$ cat src/rtl/sync_fifo_fwft_pkg.sv
// Shared defaults, read-mode encodings and depth helper for the single-clock FIFO.
package sync_fifo_fwft_pkg;

  localparam int DW_DEF    = 8;
  localparam int AW_DEF    = 3;
  localparam int FWFT_STD  = 0;  // registered read, one-cycle latency
  localparam int FWFT_FALL = 1;  // head word always presented on dout

  function automatic int depth_of(input int aw);
    return 1 << aw;
  endfunction

endpackage

$ cat src/rtl/fifo_dpram.sv
// Dual-port storage: one write port, one read address with registered and combinational data.
// Latency: rdata_c same cycle, rdata_q one cycle after re.
// Backpressure: none; the owner gates we/re.
module fifo_dpram
  import sync_fifo_fwft_pkg::*;
#(
  parameter int DW = DW_DEF,
  parameter int AW = AW_DEF
) (
  input  logic          clk,
  input  logic          rst,
  input  logic          we,
  input  logic [AW-1:0] waddr,
  input  logic [DW-1:0] wdata,
  input  logic          re,
  input  logic [AW-1:0] raddr,
  output logic [DW-1:0] rdata_q,
  output logic [DW-1:0] rdata_c
);

  logic [DW-1:0] mem [depth_of(AW)];

  always_ff @(posedge clk) begin
    if (we) mem[waddr] <= wdata;
  end

  // Only the output register is cleared; array contents are unreachable after reset anyway.
  always_ff @(posedge clk) begin
    if (rst)     rdata_q <= '0;
    else if (re) rdata_q <= mem[raddr];
  end

  assign rdata_c = mem[raddr];

endmodule

$ cat src/rtl/sync_fifo_fwft.sv
// Single-clock FIFO with occupancy, almost flags, sticky errors and selectable FWFT read.
// Latency: write visible next cycle; FWFT=0 dout one cycle after r_en, FWFT=1 dout combinational.
// Backpressure: writes dropped when full, reads ignored when empty, both recorded as sticky errors.
module sync_fifo_fwft
  import sync_fifo_fwft_pkg::*;
#(
  parameter int DW    = DW_DEF,
  parameter int AW    = AW_DEF,
  parameter int AF_TH = 6,
  parameter int AE_TH = 1,
  parameter int FWFT  = FWFT_STD
) (
  input  logic          clk,
  input  logic          rst,
  input  logic          w_en,
  input  logic [DW-1:0] din,
  input  logic          r_en,
  output logic [DW-1:0] dout,
  output logic          dout_valid,
  output logic          full,
  output logic          empty,
  output logic          almost_full,
  output logic          almost_empty,
  output logic [AW:0]   count,
  output logic          overflow,
  output logic          underflow
);

  if (AW < 1) begin : g_bad_aw
    $error("sync_fifo_fwft: AW must be >= 1");
  end
  if (AF_TH < 1 || AF_TH > depth_of(AW)) begin : g_bad_af
    $error("sync_fifo_fwft: AF_TH out of range 1..DEPTH");
  end
  if (AE_TH < 0 || AE_TH >= depth_of(AW)) begin : g_bad_ae
    $error("sync_fifo_fwft: AE_TH out of range 0..DEPTH-1");
  end
  if (FWFT != FWFT_STD && FWFT != FWFT_FALL) begin : g_bad_mode
    $error("sync_fifo_fwft: FWFT must be 0 or 1");
  end

  localparam logic [AW:0] AF_C    = (AW+1)'(AF_TH);
  localparam logic [AW:0] AE_C    = (AW+1)'(AE_TH);
  localparam logic [AW:0] PTR_ONE = (AW+1)'(1);

  logic [AW:0]   wptr, rptr;
  logic          wr_acc, rd_acc;
  logic          dv_q;
  logic [DW-1:0] rd_q, rd_c;

  // Flags derive from the registered pointers only, so they move on the accepting edge.
  assign count        = wptr - rptr;
  assign empty        = (wptr == rptr);
  assign full         = (wptr[AW] != rptr[AW]) && (wptr[AW-1:0] == rptr[AW-1:0]);
  assign almost_full  = (count >= AF_C);
  assign almost_empty = (count <= AE_C);

  assign wr_acc = w_en & ~full;
  assign rd_acc = r_en & ~empty;

  always_ff @(posedge clk) begin
    if (rst) begin
      wptr      <= '0;
      rptr      <= '0;
      overflow  <= 1'b0;
      underflow <= 1'b0;
      dv_q      <= 1'b0;
    end else begin
      if (wr_acc)       wptr      <= wptr + PTR_ONE;
      if (rd_acc)       rptr      <= rptr + PTR_ONE;
      if (w_en && full)  overflow  <= 1'b1;
      if (r_en && empty) underflow <= 1'b1;
      dv_q <= rd_acc;
    end
  end

  fifo_dpram #(
    .DW (DW),
    .AW (AW)
  ) u_ram (
    .clk     (clk),
    .rst     (rst),
    .we      (wr_acc),
    .waddr   (wptr[AW-1:0]),
    .wdata   (din),
    .re      (rd_acc),
    .raddr   (rptr[AW-1:0]),
    .rdata_q (rd_q),
    .rdata_c (rd_c)
  );

  assign dout       = (FWFT == FWFT_FALL) ? rd_c   : rd_q;
  assign dout_valid = (FWFT == FWFT_FALL) ? ~empty : dv_q;

endmodule
$ cat config.mk
export PLATFORM = ihp-sg13g2
export DESIGN_NAME = sync_fifo_fwft
export DESIGN_NICKNAME = d
export VERILOG_FILES = /design/src/rtl/sync_fifo_fwft_pkg.sv /design/src/rtl/fifo_dpram.sv /design/src/rtl/sync_fifo_fwft.sv
export SDC_FILE = /design/constraint.sdc
export NUM_CORES = 1
export LEC_CHECK = 0
export ABC_AREA = 1
export BUFFER_PORTS_ARGS = -buffer_cell sg13g2_buf_2
export CAP_MARGIN = 20
export CELL_PAD_IN_SITES_DETAIL_PLACEMENT = 1
export CELL_PAD_IN_SITES_GLOBAL_PLACEMENT = 2
export CORE_UTILIZATION = 44
export CTS_BUF_LIST = sg13g2_buf_8
export CTS_CLUSTER_DIAMETER = 150
export DETAILED_ROUTE_END_ITERATION = 8
export PLACE_DENSITY = 0.88
export RECOVER_POWER = 25
export SLEW_MARGIN = 40
export SYNTH_ARGS = -nofsm -noshare
export SYNTH_HDL_FRONTEND = slang
export SYNTH_SLANG_ARGS = --single-unit
$ cat constraint.sdc
create_clock -name clk -period 2.8 [get_ports clk]
set_input_delay 0.56 -clock clk [delete_from_list [all_inputs] [get_ports clk]]
set_output_delay 0.56 -clock clk [all_outputs]
set_load 0.05 [all_outputs]
==> impl_metrics.env, run 1 <==
export IMPL_status="finished, violations left"
export IMPL_violations="max-fanout violations"
export IMPL_avgSynthCellArea_um2=15.8
export IMPL_place_gp_congestion=0.436
export IMPL_layout_drive_gt1_share=0.0727
export IMPL_cap_violations=0
export IMPL_metal3_length_mm=6.59
export IMPL_p_sw_frac=0.218
export IMPL_totalPowerFinal_mw=3.06
export IMPL_initial_core_util=0.459
export IMPL_fp_row_count=33
export IMPL_synth_top_area_frac=0.553
export IMPL_yosys_top_cells_count="nand2_1 (122), dfrbpq_1 (83), o21ai_1 (65), inv_1 (39), nor2_1 (23)"
export IMPL_cts_buffers=17
export IMPL_cp_required_ps=2240
export IMPL_critPathArrivalTime_ps=1450
export IMPL_grt_use_total=0.0796
export IMPL_relSlewSlack=0.880
export IMPL_hpwlAfterDp_mm=12.0
export IMPL_vias=3408
export IMPL_fin_worst_skew_ps=3.69
export IMPL_p_seq_frac=0.615
export IMPL_yosysUniqueCellTypes=26
export IMPL_final_nets=620
export IMPL_synthCells=466
export IMPL_power_density_mw_per_mm2=354
export IMPL_r2r_slack_ps=830
export IMPL_drv_fanout=1
export IMPL_crit_fanout=6
export IMPL_yosysMostFrequentCell="nand2_1"
export IMPL_post_cts_repair_setup_buffers=0
export IMPL_drc_errors=0
export IMPL_startpoint_type="flop"
export IMPL_holdCritPathClass="reg -> reg"
export IMPL_r2r_end="u_ram.mem[7][0]$_DFFE_PP_"
export IMPL_ys_ff_latch=83
export IMPL_cts_root_buf="buf_8"
export IMPL_cp_end_kind="output port"
export IMPL_ys_flop_type="dfrbpq_1"
export IMPL_fin_tns_setup_ps=0
export IMPL_rsz0062_at_grt="no"
export IMPL_pwr_share_comb=0.127
export IMPL_grt_overflow_total=0
export IMPL_drtIter0Drc=208
export IMPL_via_per_inst=5.51
export IMPL_clock_sinks=83
export IMPL_pwr_share_clk=0.258
export IMPL_yosys_warnings=1
export IMPL_worst_pin_slew_ps=300
export IMPL_worst_setup_path_type="reg -> out"
export IMPL_power_internal_mw=2.39
export IMPL_syn_area_mm2=0.00736
export IMPL_first_pass_iters=5
export IMPL_cts_buffer_depth=2
export IMPL_diodes=0
export IMPL_die_w_um=164
export IMPL_cts_resized=0
export IMPL_tap_cells=0
export IMPL_ys_top_cells_by_area="dfrbpq_1 (55%), nand2_1 (12%), o21ai_1 (8.0%), inv_1 (2.9%), a21oi_1 (2.5%)"
export IMPL_clk_latency_ps=230
export IMPL_r2r_start="rptr[2]$_SDFFE_PP0P_"
export IMPL_dr_wl_metal4_um=218
export IMPL_period_needed_ps=2010
export IMPL_highest_layer="Metal4"
export IMPL_clock_fmax_ghz=0.496
export IMPL_drt_metal2_wl_mm=8.14
export IMPL_crit_end="full"
export IMPL_power_net_switching_mw=0.666
export IMPL_die_h_um=164
export IMPL_core_region_area_mm2=0.0160
export IMPL_cts_htree_levels=4
export IMPL_die_area_mm2=0.0270
export IMPL_setup_viol=0
export IMPL_crit_path_start="rptr[2]$_SDFFE_PP0P_"
export IMPL_wl_mm=14.9
export IMPL_cts_hold_buf=0
export IMPL_leakage_nw=439
export IMPL_r2r_cells=11
export IMPL_report_final_slew_viol_count=0
export IMPL_yosysSeqAreaShare=0.553
export IMPL_routedWlPerCell_um=24.1
export IMPL_cts_tree="done"
export IMPL_yosys_area_top_type="dfrbpq_1"
export IMPL_min_period_over_period=0.720
export IMPL_grt_pass1_wl_mm=24.0
export IMPL_grt_max_degree=17
export IMPL_antenna_found_initial=0
export IMPL_area_growth_syn_to_layout_pct=17.3
export IMPL_ant_nets=0
export IMPL_grt_pass1_vias=3709
export IMPL_clk_pin_slew_ps=30
export IMPL_peakVddDrop_mv=5.50
export IMPL_hold_viol_final=0
export IMPL_pin_count=31
export IMPL_port_buffers=30
==> sequential cells by signal, summed over array words and instances, names as in the netlist <==
name	count
rptr	4
underflow	1
dout_valid	1
overflow	1
u_ram.mem	64
u_ram.rdata_q	8
wptr	4
==> critical path: stages (launching register included) <==
cell and delay, ps:
dfrbpq_1 240, buf_1 170, inv_1 130, nand2_1 80
nand2_1 110, nor3_1 270, buf_2 220
==> cells by family after synthesis <==
| family | count (synthesis) | synth area share |
|---|---|---|
| buffers and inverters | 63 | 0.0658 |
| xor gates and xnor gates | 6 | 0.0118 |
| and+or+nand+nor | 206 | 0.228 |
| DFF | 83 | 0.553 |
| other | 1 | 0.000986 |
| AOI/OAI and AO/OA | 107 | 0.141 |
==> power by group through the flow <==
stage | registers (mW) | clock network [mW] | logic [mW]
6_report | 1.88 | 0.790 | 0.388
2_1_floorplan | 1.90 | 0 | 0.259
5_1_grt | 1.90 | 0.850 | 0.438
3_3_place_gp | 1.90 | 0 | 0.384
4_1_cts | 1.88 | 0.803 | 0.398
3_5_place_dp | 1.90 | 0 | 0.395
==> cell usage in the layout (no fill, tap or decap) <==
cell type / n
buf_2: 18
nor3_2: 1
buf_1: 47
nand2_1: 126
a21oi_1: 20
nand2b_1: 2
nand2_2: 6
dfrbpq_1: 83
nor2b_1: 7
a221oi_1: 4
buf_8: 17
nand4_1: 16
tiehi: 83
nand3_1: 12
inv_1: 52
nor3_1: 9
a21o_1: 7
nor2_2: 3
o21ai_1: 65
a22oi_1: 11
xnor2_1: 5
xor2_1: 1
nor2_1: 23
and2_1: 1
==> metrics by stage <==
| stage | cells | hold slack (ps) | setup slack, ps | utilization | area, um^2 |
|---|---|---|---|---|---|
| finish | 619 | 286 | 785 | 0.538 | 8630 |
| global route | 619 | 306 | 554 | 0.538 | 8630 |
| CTS | 619 | 292 | 804 | 0.541 | 8680 |
| detailed placement | 589 | 282 | 1050 | 0.512 | 8210 |
| global placement | 589 | 272 | 1090 | 0.512 | 8210 |
| floorplan | 548 | 264 | 924 | - | 7950 |
==> metal layers <==
metal   track usage  vias up
Metal2        0.200     1556
Metal5            0        -
Metal4            0        0
Metal3        0.126       32
Metal1            -     1820
==> worst min path at each step <==
stage                     cells after the start  slack, ps                         to                      start
after floorplan                               2        260  u_ram.mem[2][3]$_DFFE_PP_  u_ram.mem[2][3]$_DFFE_PP_
after global placement                        2        270     underflow$_SDFFE_PP0P_     underflow$_SDFFE_PP0P_
after detailed placement                      2        280  u_ram.mem[7][4]$_DFFE_PP_  u_ram.mem[7][4]$_DFFE_PP_
after CTS                                     2        290  u_ram.mem[7][4]$_DFFE_PP_  u_ram.mem[7][4]$_DFFE_PP_
after global routing                          2        310  u_ram.mem[5][4]$_DFFE_PP_  u_ram.mem[5][4]$_DFFE_PP_
final                                         2        290      overflow$_SDFFE_PP0P_      overflow$_SDFFE_PP0P_
==> final cells by class <==
| class | instances | area (um^2) |
|---|---|---|
| fill | 1134 | 7410 |
| sequential | 83 | 4070 |
| multi-input combinational | 319 | 2780 |
| tie | 83 | 602 |
| timing repair buffer | 65 | 504 |
| clock buffer | 17 | 401 |
| inverter | 39 | 212 |
| clock inverter | 13 | 70.8 |
Power figures use the tool's default switching activity.
==> run 2: changes to the inputs <==
- CORE_UTILIZATION: 44 -> 41
- PLACE_DENSITY: 0.88 -> 0.83
- clock period: 2.8 -> 1.87 ns (I/O delays scaled with it)
==> run 2 against run 1 <==
The flow still finishes with violations (max-fanout violations); largest power group unchanged; via count is 2.6% higher; highest routed layer is now Metal5; sequential power rose by 49%; critical path type unchanged; combinational power is 52% higher.
==> impl_metrics.env, run 2 (synthesis results as in run 1) <==
export IMPL_leakage_nw=535
export IMPL_crit_path_start="rptr[0]$_SDFFE_PP0P_"
export IMPL_drv_fanout=1
export IMPL_r2r_start="rptr[2]$_SDFFE_PP0P_"
export IMPL_grt_overflow_total=0
export IMPL_fin_cells=624
export IMPL_slowest_delay_ps=220
export IMPL_largest_register="u_ram.mem"
export IMPL_routedWlPerCell_um=24.7
export IMPL_drt_metal2_wl_mm=8.63
export IMPL_clk_pin_slew_ps=30
export IMPL_die_h_um=169
export IMPL_min_path_cells=2
export IMPL_final_common_cell="nand2_1"
export IMPL_ant_nets=0
export IMPL_crit_fanout=6
export IMPL_worst_pin_slew_ps=287
export IMPL_grt_use_total=0.0769
export IMPL_cts_buffer_depth=2
export IMPL_relSlewSlack=0.886
export IMPL_timing_hold_ws_ps=286
export IMPL_cts_buffers=17
export IMPL_period_needed_ps=1730
export IMPL_port_buffers=30
export IMPL_min_from="overflow$_SDFFE_PP0P_"
export IMPL_drc_errors=0
export IMPL_initial_core_util=0.417
export IMPL_tap_cells=0
export IMPL_cp_required_ps=1500
export IMPL_dp_cells=593
export IMPL_cts_tree="done"
export IMPL_report_final_slew_viol_count=0
export IMPL_critPathTopFamily="simple AND/OR/NAND/NOR gates"
export IMPL_multi_input_comb_area_mm2=0.00277
export IMPL_crit_buf_inv=3
export IMPL_pin_count=31
export IMPL_crit_chain="inv_2 -> nor2_1 -> inv_1 -> a21oi_1 -> nand2_1 -> nand3_1 -> and2_1 -> nand2_1 -> nor2_1 -> buf_2"
export IMPL_cap_violations=0
export IMPL_power_density_mw_per_mm2=527
export IMPL_fp_row_count=35
export IMPL_holdCritPathClass="reg -> reg"
export IMPL_mostFrequentLayoutCells="nand2_1 (126), dfrbpq_1 (83), tiehi (83)"
export IMPL_antenna_found_initial=0
export IMPL_fin_worst_skew_ps=4.61
export IMPL_layout_drive_gt1_share=0.0721
export IMPL_first_pass_iters=4
export IMPL_slowest_stage="dfrbpq_1"
export IMPL_setup_viol=0
export IMPL_wl_mm=15.4
export IMPL_min_period_over_period=0.924
export IMPL_regArea_mm2=0.00407
export IMPL_totalPowerFinal_mw=4.56
export IMPL_grt_pass1_vias=3704
export IMPL_clock_fmax_ghz=0.579
export IMPL_worst_setup_path_type="reg -> out"
export IMPL_cts_root_buf="buf_8"
export IMPL_diodes=0
export IMPL_crit_cells=10
export IMPL_area_growth_syn_to_layout_pct=17.7
export IMPL_place_gp_congestion=0.436
export IMPL_cp_end_kind="output port"
export IMPL_final_nets=625
export IMPL_die_area_mm2=0.0286
export IMPL_die_w_um=169
export IMPL_via_per_inst=5.60
export IMPL_grt_max_degree=17
export IMPL_startpoint_type="flop"
export IMPL_vias=3495
export IMPL_cts_htree_levels=4
export IMPL_drtIter0Drc=166
export IMPL_critPathArrivalTime_ps=1350
export IMPL_peakVddDrop_mv=14.1
export IMPL_hold_viol_final=0
export IMPL_clock_sinks=83
export IMPL_metal3_length_mm=6.36
export IMPL_dr_wl_metal4_um=401
export IMPL_clk_latency_ps=230
export IMPL_r2r_cells=8
export IMPL_violations="max-fanout violations"
export IMPL_largest_register_ffs=64
export IMPL_core_region_area_mm2=0.0177
export IMPL_status="finished, violations left"
export IMPL_reg_top3="u_ram.mem (64), u_ram.rdata_q (8)"
export IMPL_cts_hold_buf=0
export IMPL_hpwlAfterDp_mm=12.3
export IMPL_grt_pass1_wl_mm=24.6
export IMPL_fillers=1262
==> run 2: cell types whose count changed in the layout (fill, tap and decap cells not counted), sizes merged <==
cell | previous run | this run
buf | 82 | 87
==> run 2: path summary, 6_finish.rpt <==
kind,to,slack [ps]
max reg2reg,u_ram.mem[4][5]$_DFFE_PP_,250
max,almost_empty,140
min reg2reg,overflow$_SDFFE_PP0P_,290
min,overflow$_SDFFE_PP0P_,290
==> run 2: cell type report <==
cell class                 instances  area share
inverter                          39      0.0247
sequential                        83       0.469
timing repair buffer              70      0.0624
clock inverter                    13     0.00817
clock buffer                      17      0.0463
multi-input combinational        319       0.320
tie                               83      0.0695
==> run 2: power breakdown <==
part           switching (mW)  internal (mW)  total, mW
combinational           0.410          0.180      0.590
sequential             0.0856           2.72       2.81
clock                   0.483          0.683       1.17
total                   0.978           3.58       4.56
==> run 2: through the flow <==
step                instance area, um^2  TNS (ps)   util  setup WS [ps]
floorplan                          7950         0      -            180
global placement                   8240         0  0.467            441
detailed placement                 8240         0  0.467            353
CTS                                8710         0  0.493           91.4
global route                       8660     -7.03  0.491          -7.03
finish                             8660         0  0.491            142
==> run 2: layer usage <==
layer / track usage / part of all wire / up-vias
Metal5: 0 / 0.00045 / -
Metal1: - / - / 1836
Metal4: 0 / 0.026 / 2
Metal3: 0.113 / 0.41 / 54
Metal2: 0.206 / 0.56 / 1603
==> run 2: worst register-to-register path: stages, from the launching register on <==
cell and delay [ps]:
dfrbpq_1 230, inv_1 120, nand2_1 110, nand2_2 80, nor3_1 90, nor3_1 220
nand2_1 330, buf_1 200, o21ai_1 110
==> run 2: repair_timing <==
item / 4_1_cts / 5_1_grt
endpoints found under the hold margin: 0 / 0
setup buffers: 0 / 1
resized for setup: 0 / 1
endpoints found under the setup margin: 0 / 1
==> run 3: changes to the inputs <==
--- a/config.mk
+++ b/config.mk
@@ -9,5 +9,5 @@
 export BUFFER_PORTS_ARGS = -buffer_cell sg13g2_buf_2
-export CAP_MARGIN = 20
 export CELL_PAD_IN_SITES_DETAIL_PLACEMENT = 1
 export CELL_PAD_IN_SITES_GLOBAL_PLACEMENT = 2
+export CORE_ASPECT_RATIO = 0.6
 export CORE_UTILIZATION = 41
==> constraint.sdc (replaced) <==
create_clock -name clk -period 1.87 [get_ports clk]
set_input_delay 0.0935 -clock clk [delete_from_list [all_inputs] [get_ports clk]]
set_output_delay 0.0935 -clock clk [all_outputs]
set_load 0.05 [all_outputs]
==> run 3 against run 2 <==
The flow still finishes with violations (max-fanout violations); flip-flop and latch count unchanged; utilization increased by 0.10 points; sequential power about the same; clock power about the same; global-route usage increased by 0.16 points; clock-buffer cell count unchanged; hold slack got worse by 220 ps; non-clock buffer count decreased by 2; clock skew about the same; sequential share of layout area increased by 0.079 points; cell count decreased by 0.32%; total power increased by 0.78%; critical path type unchanged; critical endpoint unchanged; largest cell class unchanged; largest power group unchanged.
==> impl_metrics.env, run 3 (synthesis results as in run 1) <==
export IMPL_status="finished, violations left"
export IMPL_violations="max-fanout violations"
export IMPL_dr_wl_metal4_um=189
export IMPL_post_cts_repair_setup_buffers=0
export IMPL_worst_setup_path_type="reg -> out"
export IMPL_pin_count=31
export IMPL_period_needed_ps=1640
export IMPL_reg_top3="u_ram.mem (64), u_ram.rdata_q (8)"
export IMPL_core_region_area_mm2=0.0176
export IMPL_crit_fanout=7
export IMPL_place_gp_congestion=0.456
export IMPL_layout_drive_gt1_share=0.0643
export IMPL_ant_nets=0
export IMPL_drc_errors=0
export IMPL_worst_pin_slew_ps=344
export IMPL_cp_required_ps=1780
export IMPL_cts_resized=0
export IMPL_final_nets=623
export IMPL_fin_tns_setup_ps=0
export IMPL_final_common_cell="nand2_1"
export IMPL_grt_pass1_wl_mm=25.5
export IMPL_fp_row_count=27
export IMPL_cts_tree="done"
export IMPL_fin_cells=622
export IMPL_largest_register="u_ram.mem"
export IMPL_peakVddDrop_mv=9.29
export IMPL_drv_fanout=1
export IMPL_cts_buffers=17
export IMPL_initial_core_util=0.418
export IMPL_drt_metal2_wl_mm=7.91
export IMPL_clock_sinks=83
export IMPL_hold_viol_final=0
export IMPL_cts_htree_levels=4
export IMPL_fin_area_mm2=0.00865
export IMPL_placed_area_mm2=0.00822
export IMPL_cp_end_kind="output port"
export IMPL_cts_buffer_depth=2
export IMPL_mostFrequentLayoutCells="nand2_1 (128), dfrbpq_1 (83), tiehi (83)"
export IMPL_metal3_length_mm=7.91
export IMPL_via_per_inst=5.57
export IMPL_area_growth_syn_to_layout_pct=17.5
export IMPL_fin_worst_skew_ps=4.43
export IMPL_hpwlAfterDp_mm=12.7
export IMPL_timing_hold_ws_ps=64.3
export IMPL_die_h_um=139
export IMPL_clk_latency_ps=230
export IMPL_critPathArrivalTime_ps=1550
export IMPL_port_buffers=30
export IMPL_report_final_slew_viol_count=0
export IMPL_clock_fmax_ghz=0.609
export IMPL_cts_root_buf="buf_8"
export IMPL_diodes=0
export IMPL_cap_violations=0
export IMPL_setup_viol=0
export IMPL_vias=3462
export IMPL_dp_cells=591
export IMPL_relSlewSlack=0.863
export IMPL_grt_use_total=0.0785
export IMPL_wl_mm=16.0
export IMPL_rsz0062_at_grt="no"
export IMPL_grt_overflow_total=0
export IMPL_grt_pass1_vias=3813
export IMPL_clk_pin_slew_ps=30
export IMPL_tap_cells=0
export IMPL_power_density_mw_per_mm2=532
export IMPL_first_pass_iters=4
export IMPL_die_area_mm2=0.0289
export IMPL_grt_max_degree=17
export IMPL_drtIter0Drc=176
export IMPL_holdCritPathClass="in -> reg"
export IMPL_startpoint_type="flop"
export IMPL_min_period_over_period=0.879
export IMPL_die_w_um=208
export IMPL_routedWlPerCell_um=25.7
export IMPL_antenna_found_initial=0
export IMPL_leakage_nw=535
export IMPL_largest_register_ffs=64
## run 3: changes by cell type in the layout (fill, tap and decap cells not counted), sizes merged
| cell | delta |
|---|---|
| dlygate4sd3 | +1 |
| buf | -3 |
## run 3: power breakdown
part	internal, mW	switching [mW]	total (mW)
combinational	0.179	0.420	0.599
clock	0.683	0.506	1.19
sequential	2.72	0.0885	2.81
## run 3: worst paths after layout
check,start,end,slack (ps),cells after the start
min reg2reg,u_ram.mem[4][6]$_DFFE_PP_,u_ram.mem[4][6]$_DFFE_PP_,290,2
max,rptr[0]$_SDFFE_PP0P_,almost_empty,230,10
max reg2reg,wptr[2]$_SDFFE_PP0P_,u_ram.mem[7][0]$_DFFE_PP_,240,9
min,r_en,underflow$_SDFFE_PP0P_,60,3
## run 3: metrics by stage
stage          utilization  total power [mW]  setup slack, ps
2_1_floorplan            -              3.23              461
3_3_place_gp         0.468              3.43              475
3_5_place_dp         0.468              3.45              411
4_1_cts              0.495              4.64              201
5_1_grt              0.492              4.80             5.96
6_report             0.492              4.60              227
## run 3: critical path, stage by stage (launching register included)
cell	delay, ps
dfrbpq_1	240
inv_1	150
nor2_1	150
inv_1	60
a21oi_1	150
nand2_1	100
nand3_1	60
and2_1	140
nand2_1	60
nor2_1	60
buf_2	150
## run 3: layer usage
layer   vias to the layer above  track usage  part of all wire
Metal1                     1827            -                 -
Metal2                     1588        0.177              0.49
Metal3                       47        0.140              0.49
Metal4                        0            0             0.012
Metal5                        -            0                 0
## run 3: area by class of cell
cell class | count | area [um^2]
Sequential cell | 83 | 4070
Tie cell | 83 | 602
Clock buffer | 17 | 401
Inverter | 39 | 212
Clock inverter | 13 | 70.8
Multi-Input combinational cell | 319 | 2770
Timing Repair Buffer | 68 | 532
Fill cell | 1249 | 8940
## run 3: what timing repair did
item | CTS | global route
setup endpoints to repair | 0 | 0
hold buffers | 1 | 0
hold endpoints to repair | 1 | 0
